### config.mk
export PLATFORM = ihp-sg13g2
export DESIGN_NAME = hdmi_period_scheduler
export DESIGN_NICKNAME = d
export VERILOG_FILES = /design/src/rtl/hdmi_period_scheduler.sv
export SDC_FILE = /design/constraint.sdc
export NUM_CORES = 1
export LEC_CHECK = 0
export BUFFER_PORTS_ARGS = -buffer_cell sg13g2_buf_2
export CAP_MARGIN = 20
export CORE_MARGIN = 25
export CORE_UTILIZATION = 40
export DETAILED_ROUTE_END_ITERATION = 10
export PLACE_DENSITY_LB_ADDON = 0.3
export SYNTH_ARGS = -nofsm -noshare
export SYNTH_HDL_FRONTEND = slang
export SYNTH_SLANG_ARGS = --single-unit
export TNS_END_PERCENT = 50
### constraint.sdc
create_clock -name i_clk -period 4 [get_ports i_clk]
set_clock_uncertainty 0.1 [all_clocks]
set_input_delay 0.2 -clock i_clk [delete_from_list [all_inputs] [get_ports i_clk]]
set_output_delay 0.2 -clock i_clk [all_outputs]
set_load 0.1 [all_outputs]
### src/rtl/hdmi_period_scheduler.sv
// hdmi_period_scheduler
// Raster timing generator for one HDMI/DVI link. Tracks the (h, v) position,
// decides which period the TMDS encoders are in (control, preamble, guard band
// or active video), and issues pixel fetch requests one cycle ahead of video.
// All outputs are registered and describe the position held in the counters.

module hdmi_period_scheduler #(
  parameter int H_ACTIVE  = 640,
  parameter int H_FP      = 16,
  parameter int H_SYNC    = 96,
  parameter int H_BP      = 48,
  parameter int V_ACTIVE  = 480,
  parameter int V_FP      = 10,
  parameter int V_SYNC    = 2,
  parameter int V_BP      = 33,
  parameter bit HSYNC_POL = 1'b0,
  parameter bit VSYNC_POL = 1'b0,
  parameter bit HDMI_MODE = 1'b1
) (
  input  logic                        i_clk,
  input  logic                        i_rst_n,
  input  logic                        i_en,
  output logic                        o_blanking,
  output logic [1:0]                  o_ctrl_ch0,
  output logic [1:0]                  o_ctrl_ch1,
  output logic [1:0]                  o_ctrl_ch2,
  output logic                        o_de,
  output logic                        o_guard,
  output logic                        o_guard_tmds,
  output logic                        o_pix_req,
  output logic [$clog2(H_ACTIVE)-1:0] o_x,
  output logic [$clog2(V_ACTIVE)-1:0] o_y,
  output logic                        o_frame_start
);

  localparam int H_TOTAL = H_ACTIVE + H_FP + H_SYNC + H_BP;
  localparam int V_TOTAL = V_ACTIVE + V_FP + V_SYNC + V_BP;
  localparam int HW = $clog2(H_TOTAL);
  localparam int VW = $clog2(V_TOTAL);
  localparam int XW = $clog2(H_ACTIVE);
  localparam int YW = $clog2(V_ACTIVE);

  localparam logic [HW-1:0] H_LAST      = HW'(H_TOTAL - 1);
  localparam logic [HW-1:0] H_ACT_END   = HW'(H_ACTIVE);
  localparam logic [HW-1:0] H_SYNC_BEG  = HW'(H_ACTIVE + H_FP);
  localparam logic [HW-1:0] H_BP_BEG    = HW'(H_ACTIVE + H_FP + H_SYNC);
  localparam logic [HW-1:0] H_PRE_BEG   = HW'(H_TOTAL - 10);
  localparam logic [HW-1:0] H_GUARD_BEG = HW'(H_TOTAL - 2);
  localparam logic [VW-1:0] V_LAST      = VW'(V_TOTAL - 1);
  localparam logic [VW-1:0] V_ACT_END   = VW'(V_ACTIVE);
  localparam logic [VW-1:0] V_SYNC_BEG  = VW'(V_ACTIVE + V_FP);
  localparam logic [VW-1:0] V_SYNC_END  = VW'(V_ACTIVE + V_FP + V_SYNC);

  typedef enum logic [2:0] {
    ST_ACTIVE,
    ST_FP,
    ST_SYNC,
    ST_BP,
    ST_PREAMBLE,
    ST_GUARD
  } hstate_t;

  hstate_t       state, state_nxt;
  logic [HW-1:0] h, h_nxt, h_nn;
  logic [VW-1:0] v, v_nxt, v_nn;
  logic          next_line_active;
  logic          pix_req_nxt;

  // Position after this edge (idle when disabled) and the one after that,
  // which is the position a pixel request has to be issued for.
  always_comb begin
    h_nxt = H_ACT_END;
    v_nxt = V_LAST;
    if (i_en) begin
      h_nxt = (h == H_LAST) ? '0 : h + 1'b1;
      v_nxt = v;
      if (h == H_LAST) v_nxt = (v == V_LAST) ? '0 : v + 1'b1;
    end
    h_nn = (h_nxt == H_LAST) ? '0 : h_nxt + 1'b1;
    v_nn = v_nxt;
    if (h_nxt == H_LAST) v_nn = (v_nxt == V_LAST) ? '0 : v_nxt + 1'b1;
    next_line_active = (v_nxt == V_LAST) || ((v_nxt + 1'b1) < V_ACT_END);
    pix_req_nxt = (h_nn < H_ACT_END) && (v_nn < V_ACT_END);
  end

  // Raster position counters; reset parks them on the idle position.
  always_ff @(posedge i_clk) begin
    if (!i_rst_n) begin
      h <= H_ACT_END;
      v <= V_LAST;
    end else begin
      h <= h_nxt;
      v <= v_nxt;
    end
  end

  // Horizontal period state register.
  always_ff @(posedge i_clk) begin
    if (!i_rst_n) state <= ST_FP;
    else          state <= state_nxt;
  end

  // Horizontal period transitions; preamble and guard only lead into an active line.
  always_comb begin
    state_nxt = state;
    if (!i_en) begin
      state_nxt = ST_FP;
    end else begin
      case (state)
        ST_ACTIVE:   if (h_nxt == H_ACT_END) state_nxt = ST_FP;
        ST_FP:       if (h_nxt == H_SYNC_BEG) state_nxt = ST_SYNC;
        ST_SYNC:     if (h_nxt == H_BP_BEG) state_nxt = ST_BP;
        ST_BP: begin
          if (HDMI_MODE && next_line_active && h_nxt == H_PRE_BEG)
            state_nxt = ST_PREAMBLE;
          else if (h_nxt == '0)
            state_nxt = (v_nxt < V_ACT_END) ? ST_ACTIVE : ST_FP;
        end
        ST_PREAMBLE: if (h_nxt == H_GUARD_BEG) state_nxt = ST_GUARD;
        ST_GUARD:    if (h_nxt == '0) state_nxt = ST_ACTIVE;
        default:     state_nxt = ST_FP;
      endcase
    end
  end

  // Encoder-side outputs decoded from the upcoming period and registered with it.
  always_ff @(posedge i_clk) begin
    if (!i_rst_n) begin
      o_blanking    <= 1'b1;
      o_ctrl_ch0    <= {~VSYNC_POL, ~HSYNC_POL};
      o_ctrl_ch1    <= 2'b00;
      o_de          <= 1'b0;
      o_guard       <= 1'b0;
      o_pix_req     <= 1'b0;
      o_x           <= '0;
      o_y           <= '0;
      o_frame_start <= 1'b0;
    end else begin
      o_blanking    <= (state_nxt != ST_ACTIVE);
      o_ctrl_ch0[1] <= (v_nxt >= V_SYNC_BEG && v_nxt < V_SYNC_END) ? VSYNC_POL : ~VSYNC_POL;
      o_ctrl_ch0[0] <= (state_nxt == ST_SYNC) ? HSYNC_POL : ~HSYNC_POL;
      o_ctrl_ch1    <= (state_nxt == ST_PREAMBLE) ? 2'b01 : 2'b00;
      o_de          <= (state_nxt == ST_ACTIVE);
      o_guard       <= (state_nxt == ST_GUARD);
      o_pix_req     <= pix_req_nxt;
      o_x           <= pix_req_nxt ? h_nn[XW-1:0] : '0;
      o_y           <= pix_req_nxt ? v_nn[YW-1:0] : '0;
      o_frame_start <= pix_req_nxt && (h_nn == '0) && (v_nn == '0);
    end
  end

  // Guard flag delayed to line up with the encoder output register.
  always_ff @(posedge i_clk) begin
    if (!i_rst_n) o_guard_tmds <= 1'b0;
    else          o_guard_tmds <= o_guard;
  end

  // Only the video preamble (CTL0 on channel 1) is ever signalled; channel 2 stays idle.
  assign o_ctrl_ch2 = 2'b00;

endmodule

After elaboration in Yosys (flattened, before gate mapping)
Index checks and enable logic that the tools add are counted.
- add/sub/neg operators: 4
- mux-type cells: 21
- reductions and logical operators: 13
- order comparisons: 6
- equal/unequal tests: 17
- operators with widths (operator ; count):
    $eq A10 B10 Y1 const B ; 9
    $mux W10 ; 8
    $add A10 B1 Y10 const B ; 4
    $lt A10 B9 Y1 const B ; 4
    $logic_not A10 Y1 ; 3
    $mux W3 ; 8
    $pmux W3 S6 ; 1
    $eq A3 B3 Y1 const B ; 4
    $ge A10 B9 Y1 const B ; 1
    $lt A10 B10 Y1 const B ; 1
    $eq A3 B2 Y1 const B ; 3
    $logic_not A3 Y1 ; 2
    $logic_and A1 B1 Y1 ; 5
    $mux W1 ; 4
    $eq A3 B1 Y1 const B ; 1
    $reduce_bool A3 Y1 ; 1
    $reduce_and A2 Y1 ; 1
    $logic_or A1 B1 Y1 ; 1
- bits in registers: 52
- logic and storage cells: 74

Longest topological paths before layout
- depth after elaboration: 13
- gate-level depth with buffers: 13
- depth with buffers taken out: 9

Least setup slack after synthesis
OpenSTA, ideal clock, no wires.
- path type: reg-to-reg
- start: register h[0]
- end: register o_de
- buffers on the path: 1
- data required time: 3.781 ns
- arrival: 1.835 ns
- stages on the path, launching flop included: 11
- setup slack: 1.946 ns
- setup time: 0.119 ns
- path through: dfrbpq_1 nand4_1 or4_1 buf_2 or4_1 a22oi_1 nand4_1 and2_1 a21o_1 a21oi_2 and3_1
- longest elaborated chain between the ends: 11
- ends and longest elaborated chain (item ; line ; text):
    from (decl) ; 64 ; logic [HW-1:0] h, h_nxt, h_nn;
    from (signal assigned) ; 92 ; h <= h_nxt;
    $eq A10 B10 Y1 ; 75, 77 ;
    $mux W10 ; 77 ; if (h == H_LAST) v_nxt = (v == V_LAST) ? '0 : v + 1'b1;
    $mux W10 ; 74 ; if (i_en) begin
    $add A10 B1 Y10 ; 82 ; next_line_active = (v_nxt == V_LAST) || ((v_nxt + 1'b1) < V_ACT_END);
    $lt A10 B9 Y1 ; 82 ;
    $logic_or A1 B1 Y1 ; 82 ;
    $logic_and A1 B1 Y1 ; 114 ; if (HDMI_MODE && next_line_active && h_nxt == H_PRE_BEG)
    $mux W3 ; 114 ;
    $pmux W3 S6 * ; 109 ; case (state)
    $mux W3 * ; 106 ; if (!i_en) begin
    $logic_not A3 Y1 * ; 143 ; o_de <= (state_nxt == ST_ACTIVE);
    to (signal assigned) ; 143 ;
    to (decl) ; 27 ; output logic o_de,
Mark *: on every way between the ends. The rest lies on a longest branch, timed or not.
A chain may end at the register's enable or synchronous reset.

Worst setup path after layout
- start: register h[3]
- end: register o_x[5]
- longest elaborated chain between the ends: 9
- ends and longest elaborated chain (item ; line ; text):
    parallel branches: the longest is 9 deep, another holds $add A10 B1 Y10 ; -- ;
    to (signal assigned) ; 146 ; o_x <= pix_req_nxt ? h_nn[XW-1:0] : '0;
    to (decl) ; 31 ; output logic [$clog2(H_ACTIVE)-1:0] o_x,
Several ways; the timed one is not identified.

==> out/qor.yml <==
pwr:
  power_density_nw_per_um2: 138
  p_sw_share_pct: 15.1
  switching_power_w: 0.000136
  p_comb_share_pct: 2.4
  internal_power_w: 0.000764
  p_seq_share_pct: 75.0
  ir_drop_uv: 1330
  p_clk_share_pct: 22.6
  leakage_nw: 484
synthesis:
  synthSimpleGateAreaFrac_pct: 34.0
  avgSynthCellArea_sq_um: 14.5
  synth_compound_area_share_pct: 12.2
  syn_inst: 403
  synth_xor_area_share_pct: 4.48
  ys_seq_elements: 51
  yosysSeqAreaShare_pct: 42.8
  muxShareOfSynthArea_pct: 0.933
  ys_types: 34
  syn_area_sq_um: 5840
  yosysWarnings: 1
  synth_comb_area_leader: "simple AND/OR/NAND/NOR gates"
placement:
  place_area_sq_um: 6370
  dp_hpwl_mm: 8.79
  routabilityCongestion: 0.496
  port_buffers: 30
cts:
  cts-root-buf: "buf_4"
  path_clk_slew_ns: 0.05
  cts_tree: "done"
  postCtsHoldBufs: 0
  cts_buffers: 9
  postCtsSetupBuffers: 0
  cts_num_sinks: 51
  insertion_delay_ns: 0.24
  h-tree-depth: 3
  clockBufferDepth: 2
  postCtsResizedCells: 0
floorplan:
  pin_count: 34
  die-area_sq_um: 29200
  start_util_pct: 41.5
  die_h_um: 171
  rows: 31
  coreArea_sq_um: 14100
  num_tap_cells: 0
  die_w_um: 171
final_layout:
  final.fill_count: 896
  num-nets-final: 489
  multiInputGateArea_sq_um: 3010
  final-seq-area_sq_um: 2500
  final_cell_area_sq_um: 6520
  syn_to_final_growth_pct: 11.8
  drive_gt1_share_pct: 9.00
  antenna_cells: 0
sta:
  finalHoldViolCount: 0
  setup_viol_count_final: 0
  max_slew_margin_pct: 79.1
  period_share_pct: 72.5
  drv_fanout: 0
  grt_setup_unrepaired: "false"
  worstMarginPinSlew_ns: 0.523
  maxSlewViolCount: 0
  max_freq_ghz: 0.345
  tns_ns: 0
  period_minus_slack_ns: 2.90
  hold_ws_ns: 0.0539
route:
  dr.pass1.iters: 4
  vias: 2958
  drt_iter0_markers: 179
  routed_via_density: 6.05
  ant_nets: 0
  wl_per_cell_um: 23.1
  wl_mm: 11.3
  drc_errors: 0
critical_path:
  endpoint_kind: "flop"
  startpoint: "h[3]"
  setup.worst_path.start_class: "flop"
  r2r-start: "h[3]"
  cp.arrival_ns: 2.91
  cp_max_fo: 8
  required_ns: 4.01
  critical_path_class: "reg -> reg"
global_routing:
  gr-total-overflow: 0
  grt_pass1_vias: 2879
  grt_pass1_wl_mm: 18.0
  antenna_found_initial: 0
  grt_max_degree: 9
  groute.usage.overall_pct: 5.38
run_status:
  status: "finished clean"
worst_hold_path:
  hold_class: "in -> reg"
  min_from: "i_rst_n"
job:
  maxCapViolCount: 0
power groups by stage:
| stage | logic, W | clock network [W] | registers [W] |
|---|---|---|---|
| floorplan | 0.0000172 | 0 | 0.000685 |
| global placement | 0.0000214 | 0 | 0.000685 |
| detailed placement | 0.0000212 | 0 | 0.000685 |
| CTS | 0.0000213 | 0.000214 | 0.000675 |
| global route | 0.0000249 | 0.000235 | 0.000674 |
| finish | 0.0000221 | 0.000203 | 0.000675 |
registers in the layout, summed over array words and instances (netlist names), 2 cells and up:
name and count:
h 10, o_x 10, v 10, o_y 9, state 3, o_ctrl_ch0 2
critical path: stages, from the launching register on:
cell and delay (ns):
dfrbpq_1 0.27, nand4_1 0.43, or4_1 0.31, buf_1 0.15, or3_1 0.19, a21oi_1 0.23
a21o_1 0.17, nand3_1 0.14, nand4_1 0.10, nand3b_1 0.22, buf_1 0.19, buf_1 0.18
nor3_2 0.10
layer usage:
| layer | vias up | wire, um | GRT usage [%] |
|---|---|---|---|
| Metal2 | 1346 | 5380 | 13.0 |
| Metal4 | 0 | 375 | 0 |
| Metal5 | - | 0 | 0 |
| Metal1 | 1543 | - | - |
| Metal3 | 69 | 5530 | 8.97 |
Yosys cell counts, drive strengths merged:
cell type,number,area (sq um)
nand4,9,98.0
o21ai,20,181
nor3,20,196
nor2b,10,90.7
nand3b,4,50.8
nand2,39,283
tielo,1,7.26
a21o,10,127
and3,4,50.8
and4,3,43.5
dfrbpq,51,2500
inv,14,76.2
and2,18,163
xor2,9,131
tiehi,1,7.26
xnor2,9,131
or4,6,87.1
a221oi,4,58.1
nor2,50,363
buf,26,236
a21oi,31,292
a22oi,5,54.2
nor4,9,109
mux2,3,54.4
nand2b,7,63.5
or2,5,45.4
nand3,29,263
or3,6,76.2
cell usage in the layout, fill, tap and decap left out, types with 9 or more instances in the layout:
| master | n |
|---|---|
| dfrbpq_1 | 51 |
| o21ai_1 | 20 |
| and2_1 | 18 |
| nor3_1 | 18 |
| nand2_1 | 39 |
| tiehi | 51 |
| nor2_1 | 50 |
| a21o_1 | 10 |
| nand3_1 | 29 |
| buf_1 | 16 |
| buf_4 | 9 |
| inv_1 | 19 |
| nand4_1 | 9 |
| buf_2 | 30 |
| xor2_1 | 9 |
| a21oi_1 | 29 |
| xnor2_1 | 9 |
| nor2b_1 | 10 |
per-stage QoR:
step	cells	util [%]	power, W	setup slack, ns
after floorplan	455	-	0.000702	1.95
after global placement	475	45.3	0.000706	1.31
after detailed placement	475	45.3	0.000706	1.18
after CTS	489	46.4	0.000910	1.14
after global routing	489	46.4	0.000933	0.852
final	489	46.4	0.000901	1.10
cell type report:
class | count | area share (%)
clock buffers | 9 | 2.00
repair buffers | 46 | 5.95
clock inverters | 5 | 0.417
tie cells | 54 | 6.01
multi-input cells | 310 | 46.2
inverters | 14 | 1.17
flip-flops and latches | 51 | 38.3
path summary, 6_finish.rpt:
check | to | slack, ns | depth (start not counted)
worst min register to register | o_guard_tmds | 0.19 | 1
worst max-delay path | o_x[5] | 1.10 | 12
worst min-delay path | h[9] | 0.05 | 2
worst max register to register | o_x[5] | 1.10 | 12
cell families after synthesis:
group,Yosys count
XOR/XNOR,18
AND/OR/NAND/NOR,219
AO/OA/AOI/OAI,70
flip-flops,51
other,2
buffers and inverters,40
multiplexers,3
Note: power is estimated with default switching activity, not from simulation.
